### config.mk
export PLATFORM = ihp-sg13g2
export DESIGN_NAME = ablock_sweep_ctrl
export DESIGN_NICKNAME = d
export VERILOG_FILES = /design/src/rtl/ablock_sweep_ctrl.sv
export SDC_FILE = /design/constraint.sdc
export NUM_CORES = 1
export LEC_CHECK = 0
export BUFFER_PORTS_ARGS = -buffer_cell sg13g2_buf_1
export CAP_MARGIN = 30
export CORE_AREA = 25 25 89 92
export DETAILED_ROUTE_END_ITERATION = 6
export DIE_AREA = 0 0 114 117
export PLACE_DENSITY = 0.82
export RECOVER_POWER = 50
export REMOVE_ABC_BUFFERS = 1
export SLEW_MARGIN = 20
export SYNTH_ARGS = -nofsm -noshare
export SYNTH_HDL_FRONTEND = slang
export SYNTH_SLANG_ARGS = --single-unit
### constraint.sdc
create_clock -name clk -period 2.77 [get_ports clk]
set_input_delay 0.4155 -clock clk [delete_from_list [all_inputs] [get_ports clk]]
set_output_delay 0.4155 -clock clk [all_outputs]
set_load 0.005 [all_outputs]
### src/rtl/ablock_sweep_ctrl.sv
// ablock_sweep_ctrl: clocked exhaustive sweep of {a,b} over two AND instances with per-vector mismatch recording
module ablock_sweep_ctrl #(
  parameter int SETTLE_CYCLES = 2
) (
  input  logic       clk,
  input  logic       rst,
  input  logic       start,
  input  logic       abort,
  output logic       a_out,
  output logic       b_out,
  input  logic       y0_in,
  input  logic       y1_in,
  output logic       busy,
  output logic       done,
  output logic       pass,
  output logic [3:0] err_mask0,
  output logic [3:0] err_mask1,
  output logic [3:0] err_cnt
);
  typedef enum logic [1:0] {IDLE, SETTLE, DONE} state_t;
  state_t state, state_n;
  logic [1:0] vec;
  logic [7:0] cnt;
  logic smp, exp_y, m0, m1;
  logic [3:0] cnt_n;
  always_comb begin
    smp = state == SETTLE && !abort && cnt == 8'd0;
    exp_y = vec[1] & vec[0];
    m0 = smp && (y0_in !== exp_y);
    m1 = smp && (y1_in !== exp_y);
    cnt_n = err_cnt + {3'b0, m0} + {3'b0, m1};
    state_n = state == IDLE ? (start ? SETTLE : IDLE) :
              state == SETTLE ? (abort ? IDLE : (smp && vec == 2'd3) ? DONE : SETTLE) :
              IDLE;
  end
  always_ff @(posedge clk) begin
    if (rst) begin
      state <= IDLE;
      vec <= '0;
      cnt <= '0;
      pass <= 1'b0;
      err_mask0 <= '0;
      err_mask1 <= '0;
      err_cnt <= '0;
    end else begin
      state <= state_n;
      if (state == IDLE && start) begin
        vec <= '0;
        cnt <= 8'(SETTLE_CYCLES - 1);
        pass <= 1'b0;
        err_mask0 <= '0;
        err_mask1 <= '0;
        err_cnt <= '0;
      end else if (state == SETTLE && !abort) begin
        if (cnt != 8'd0) begin
          cnt <= cnt - 8'd1;
        end else begin
          err_mask0 <= err_mask0 | ({3'b0, m0} << vec);
          err_mask1 <= err_mask1 | ({3'b0, m1} << vec);
          err_cnt <= cnt_n;
          vec <= vec + 2'd1;
          cnt <= 8'(SETTLE_CYCLES - 1);
          if (vec == 2'd3) pass <= cnt_n == 4'd0;
        end
      end
    end
  end
  assign busy = state == SETTLE;
  assign done = state == DONE;
  assign a_out = busy & vec[1];
  assign b_out = busy & vec[0];
endmodule
Yosys cells after proc, flatten, opt, wreduce, memory -nomap -nowiden
Cells that the tools add are included.
W data, S select, Z words.
- flip-flop bits (word level): 25
- input port bits: 6
- word-level logic and storage cells: 48
- $add $sub $neg: 4
- equality and inequality tests: 5
- shift operators: 2
- multiplexer cells: 8
- bitwise gates (word level): 6
- reduce and logical (&&, ||, !) cells: 15
- operators by type and width (cell ; number):
    $add A4 B1 Y4 ; 2
    $logic_not A8 Y1 ; 1
    $mux W2 ; 4
    $mux W8 ; 1
    $or A4 B4 Y4 ; 2
    $reduce_bool A8 Y1 ; 1
    $shl A1 B2 Y4 ; 2
    $sub A8 B1 Y8 const B ; 1
    $logic_and A1 B1 Y1 ; 6
    $eq A2 B2 Y1 const B ; 2
    $logic_not A4 Y1 ; 1
    $and A1 B1 Y1 ; 3
    $mux W1 ; 3
    $reduce_and A3 Y1 ; 1
    $add A2 B1 Y2 const B ; 1
    $eq A2 B1 Y1 const B ; 1
    $logic_not A2 Y1 ; 1
    $nex A1 B1 Y1 ; 2
    $reduce_and A2 Y1 ; 1
    $reduce_bool A2 Y1 ; 1
    $reduce_or A2 Y1 ; 1
    $logic_not A1 Y1 ; 1
    $not A1 Y1 ; 1

Longest topological paths before layout
- depth after elaboration: 8
- mapped depth: 6

Least setup slack after synthesis
No wires, ideal clock.
- kind: input port to flip-flop
- start point: input abort
- end point: register err_cnt[3]
- setup time: 122 ps
- data arrival time: 1116 ps
- required time: 2648 ps
- path slack: 1532 ps
- cell stages on the path: 6
- path through: nor3_1 -> and4_1 -> buf_4 -> nand4_1 -> xor2_1 -> nor2_1
- word-level cells in the longest chain between the ends: 6
- ends and longest elaborated chain (item ; line ; RTL):
    from (decl) ; 8 ; input logic abort,
    $logic_not A1 Y1 * ; 27, 54 ;
    $logic_and A1 B1 Y1 * ; 27, 54 ;
    $logic_and A1 B1 Y1 ; 27 ; smp = state == SETTLE && !abort && cnt == 8'd0;
    $logic_and A1 B1 Y1 ; 29 ; m0 = smp && (y0_in !== exp_y);
    $add A4 B1 Y4 (2 in a row) ; 31 ; cnt_n = err_cnt + {3'b0, m0} + {3'b0, m1};
    to (signal assigned) ; 60 ; err_cnt <= cnt_n;
    to (decl) ; 18 ; output logic [3:0] err_cnt
Every way passes the cells marked *; elsewhere a longest branch is shown, timed or not.
A chain may end at the register's enable or synchronous reset.

Worst setup path in the final report
- start point: register cnt[4]
- end point: register err_mask0[2]
- word-level cells in the longest chain between the ends: 5
- ends and longest elaborated chain (item ; line ; RTL):
    from (decl) ; 23 ; logic [7:0] cnt;
    from (signal assigned) ; 49 ; cnt <= 8'(SETTLE_CYCLES - 1);
    from (signal assigned) ; 56 ; cnt <= cnt - 8'd1;
    from (signal assigned) ; 62 ; cnt <= 8'(SETTLE_CYCLES - 1);
    $logic_not A8 Y1 ; 27 ;
    $logic_and A1 B1 Y1 ; 27 ;
    $logic_and A1 B1 Y1 ; 29 ;
    $shl A1 B2 Y4 ; 58 ; err_mask0 <= err_mask0 | ({3'b0, m0} << vec);
    $or A4 B4 Y4 ; 58 ;
    to (signal assigned) ; 58 ;
    to (decl) ; 16 ; output logic [3:0] err_mask0,
Several ways; a longest one is shown, not always the timed one.

==> metrics.txt <==
# TYPE chip_impl_metric gauge
chip_impl_info{name="status",value="complete, no violations"} 1
chip_impl_metric{name="start_util",unit="%"} 55.7
chip_impl_metric{name="finalSetupViolCount",unit=""} 0
chip_impl_metric{name="ctsResizeCount",unit=""} 0
chip_impl_metric{name="pre_cts_worst_setup_slack",unit="ns"} 1.29
chip_impl_metric{name="grt_max_degree",unit=""} 9
chip_impl_metric{name="insertion_delay",unit="ns"} 0.20
chip_impl_metric{name="drive_above_1_share",unit="%"} 4.84
chip_impl_metric{name="clk_transition_reported_paths",unit="ns"} 0.07
chip_impl_metric{name="totalNegativeSetupSlack",unit="ns"} 0
chip_impl_metric{name="post_cts_hold_buffer_count",unit=""} 0
chip_impl_info{name="worst_r2r_startpoint",value="cnt[4]$_SDFFE_PP0P_"} 1
chip_impl_metric{name="globalplace.congestion",unit=""} 0.535
chip_impl_metric{name="grt_use_total",unit="%"} 4.33
chip_impl_metric{name="final_net_count",unit=""} 191
chip_impl_metric{name="slew_headroom",unit="%"} 82.4
chip_impl_metric{name="synth_area_per_cell",unit="um^2"} 16.9
chip_impl_metric{name="antenna_cells",unit=""} 0
chip_impl_info{name="timing.critical_path.to_type",value="flip-flop"} 1
chip_impl_metric{name="fraction_of_synthesized_cell_area_taken_by_the_top_area_cell_type",unit="%"} 54.0
chip_impl_metric{name="place_area",unit="mm^2"} 0.00257
chip_impl_metric{name="port_buffers",unit=""} 22
chip_impl_metric{name="achievable-frequency",unit="GHz"} 0.653
chip_impl_metric{name="final.min_clock_period",unit="ns"} 1.53
chip_impl_info{name="ctsRootBufferMaster",value="buf_2"} 1
chip_impl_metric{name="grt_pass1_vias",unit=""} 985
chip_impl_metric{name="postCtsSetupRepairBufs",unit=""} 0
chip_impl_info{name="tritoncts_clock_tree",value="built"} 1
chip_impl_metric{name="finalCritPeriodShare",unit="%"} 55.3
chip_impl_info{name="hold_class",value="reg -> reg"} 1
chip_impl_metric{name="area_growth",unit="%"} 15.7
chip_impl_metric{name="dr_wl_metal4",unit="um"} 86
chip_impl_metric{name="viasPerCell",unit=""} 5.60
chip_impl_metric{name="postSynthRegisterBits",unit=""} 25
chip_impl_metric{name="core_area",unit="mm^2"} 0.00407
chip_impl_metric{name="die_w",unit="um"} 114
chip_impl_metric{name="h_tree_level_count",unit=""} 2
chip_impl_metric{name="timing.final.max_slew_violations",unit=""} 0
chip_impl_metric{name="wirelength_per_cell",unit="um"} 21.4
chip_impl_metric{name="cts-buffers-inserted",unit=""} 5
chip_impl_metric{name="final_critical_path_setup_slack",unit="ns"} 1.24
chip_impl_metric{name="wire_length_of_the_first_global_routing_pass",unit="um"} 6210
chip_impl_info{name="min_from",value="cnt[7]$_SDFFE_PP0P_"} 1
chip_impl_metric{name="floorplan.die.height",unit="um"} 117
chip_impl_metric{name="placement_rows",unit=""} 17
chip_impl_metric{name="worstPathArrival",unit="ns"} 1.60
chip_impl_metric{name="cp_max_fo",unit=""} 6
chip_impl_metric{name="postRouteAntennaNets",unit=""} 0
chip_impl_metric{name="dr_total_vias",unit=""} 1041
chip_impl_metric{name="power-per-cell-area",unit="mW/mm^2"} 246
chip_impl_metric{name="detailed_place_hpwl",unit="um"} 3160
chip_impl_metric{name="drv_cap",unit=""} 0
chip_impl_metric{name="stdcell_count",unit=""} 186
chip_impl_info{name="timing.setup.critical_path_class",value="reg -> reg"} 1
chip_impl_metric{name="detail_route.wirelength.metal2",unit="um"} 2150
chip_impl_metric{name="timing.critical_path.required",unit="ns"} 2.84
chip_impl_metric{name="remaining_drcs",unit=""} 0
chip_impl_metric{name="final.hold.worst_slack",unit="ns"} 0.296
chip_impl_metric{name="dr.first_iter.drc_count",unit=""} 111
chip_impl_metric{name="floorplan.io_pins",unit=""} 23
chip_impl_metric{name="layout.cell_area.non_filler",unit="mm^2"} 0.00263
chip_impl_metric{name="post_synth_instance_area",unit="mm^2"} 0.00227
chip_impl_metric{name="finClkSkew",unit="ns"} 0.00739
chip_impl_metric{name="ir_drop",unit="mV"} 1.45
chip_impl_metric{name="p_leak",unit="nW"} 101
chip_impl_metric{name="place.detailed.instances",unit=""} 178
chip_impl_metric{name="drv_fanout",unit=""} 0
chip_impl_metric{name="postSynthCellCount",unit=""} 134
chip_impl_info{name="holdPathEnd",value="cnt[7]$_SDFFE_PP0P_"} 1
chip_impl_metric{name="hold_viol",unit=""} 0
chip_impl_info{name="synth_top_area_cell",value="dfrbpq_1"} 1
chip_impl_metric{name="whs_path_depth",unit=""} 2
chip_impl_metric{name="detailedRoute.firstPassIterationCount",unit=""} 4
chip_impl_metric{name="die_area",unit="mm^2"} 0.0133
chip_impl_metric{name="total_congestion_overflow_after_global_routing",unit=""} 0
chip_impl_metric{name="initial_antenna_violation_count",unit=""} 0
chip_impl_metric{name="synth_sequential_area_ratio",unit="%"} 54.0
chip_impl_metric{name="reg2reg_slack",unit="ns"} 1.24
chip_impl_metric{name="cts_num_sinks",unit=""} 25
chip_impl_metric{name="detailroute.wirelength.metal3",unit="um"} 1730
chip_impl_metric{name="route.final.wire_length",unit="um"} 3980
chip_impl_info{name="ys_top_cells_by_area",value="dfrbpq_1 (54%), nor2_1 (7.0%), a21oi_1 (6.0%)"} 1
chip_impl_metric{name="max_slew.worst_pin.slew",unit="ns"} 0.442
chip_impl_info{name="r2r_end",value="err_mask0[2]$_SDFFE_PP0P_"} 1
chip_impl_metric{name="num_tap_cells",unit=""} 0
chip_impl_metric{name="ctsLongestPathBuffers",unit=""} 2
chip_impl_info{name="grt_setup_unrepaired",value="false"} 1
chip_impl_metric{name="ff2ff_path_depth",unit=""} 5
chip_impl_metric{name="post_synth_num_cell_types",unit=""} 28
chip_impl_metric{name="yosysWarningCount",unit=""} 1
chip_impl_info{name="worstSetupStartpointType",value="flip-flop"} 1
-- synth_stat cells (all sizes together) --
library cell,n
dfrbpq,25
nor2,24
a21oi,15
inv,9
nor3,9
nand3,8
buf,6
xnor2,5
and2,4
o21ai,4
xor2,4
a21o,2
a221oi,2
and3,2
and4,2
nand2,2
nand4,2
nor2b,2
nor4,2
mux2,1
nand2b,1
nand3b,1
or4,1
tiehi,1
-- report_power, final --
group	internal, mW	switching (mW)
clock network	0.0395	0.0735
registers	0.489	0.00323
logic	0.0133	0.0265
-- worst max-delay path by stage --
stage,startpoint,endpoint,slack (ns),depth (start not counted)
3_3_place_gp,abort,err_mask0[2]$_SDFFE_PP0P_,1.32,6
4_1_cts,state[0]$_SDFF_PP0_,a_out,1.39,4
2_1_floorplan,abort,err_cnt[3]$_SDFFE_PP0P_,1.53,5
6_report,cnt[4]$_SDFFE_PP0P_,err_mask0[2]$_SDFFE_PP0P_,1.24,5
5_1_grt,cnt[4]$_SDFFE_PP0P_,err_mask0[2]$_SDFFE_PP0P_,1.09,5
3_5_place_dp,abort,err_mask0[2]$_SDFFE_PP0P_,1.29,6
-- cell type report --
cell class | instances | area (um^2)
clock inverters | 3 | 16.3
repair buffers | 26 | 189
inverters | 9 | 49.0
fillers | 208 | 1450
clock buffers | 5 | 45.4
flip-flops and latches | 25 | 1220
tie cells | 25 | 181
multi-input cells | 93 | 920
-- metal layers --
metal | global-route usage (%) | up-vias | share of wire, %
Metal2 | 11.0 | 455 | 54
Metal4 | 0 | 2 | 2.2
Metal3 | 6.75 | 28 | 43
Metal5 | 0 | - | 0.18
Metal1 | - | 556 | -
-- through the flow --
step | total power [mW] | utilization [%]
after floorplan | 0.528 | -
after global placement | 0.539 | 63.2
after detailed placement | 0.541 | 63.2
after CTS | 0.647 | 64.8
after global routing | 0.666 | 64.5
final | 0.645 | 64.5
-- kinds of logic (layout without fill, tap and decap cells) --
| group | Yosys count | count (layout) | share of synthesized area [%] |
|---|---|---|---|
| buf+inv | 15 | 43 | 4.72 |
| compound gates | 23 | 23 | 9.99 |
| other cells | 1 | 25 | 0.320 |
| mux | 1 | 1 | 0.799 |
| xor+xnor | 9 | 9 | 5.76 |
| simple gates | 60 | 60 | 24.5 |
| flops | 25 | 25 | 54.0 |
-- state kept, by name, indices dropped and copies added (netlist names) --
name,cells
err_mask0,4
pass,1
cnt,8
err_mask1,4
vec,2
state,2
err_cnt,4
-- worst max-delay path: stages (launching register included) --
cell and delay (ns):
dfrbpq_1 0.24, nor4_1 0.39, nand4_1 0.39, nor2_2 0.18, nand3_1 0.12, a21oi_1 0.09
-- cell usage in the layout (no fill, tap or decap), types with 4 or more instances in the layout --
| cell type | Yosys | layout |
|---|---|---|
| a21oi_1 | 15 | 15 |
| and2_1 | 4 | 4 |
| buf_1 | 4 | 26 |
| buf_2 | 0 | 5 |
| dfrbpq_1 | 25 | 25 |
| inv_1 | 9 | 12 |
| nand3_1 | 8 | 8 |
| nor2_1 | 22 | 22 |
| nor3_1 | 9 | 9 |
| o21ai_1 | 4 | 4 |
| tiehi | 1 | 25 |
| xnor2_1 | 5 | 5 |
| xor2_1 | 4 | 4 |
No activity file was read; power rests on OpenSTA's default activity.
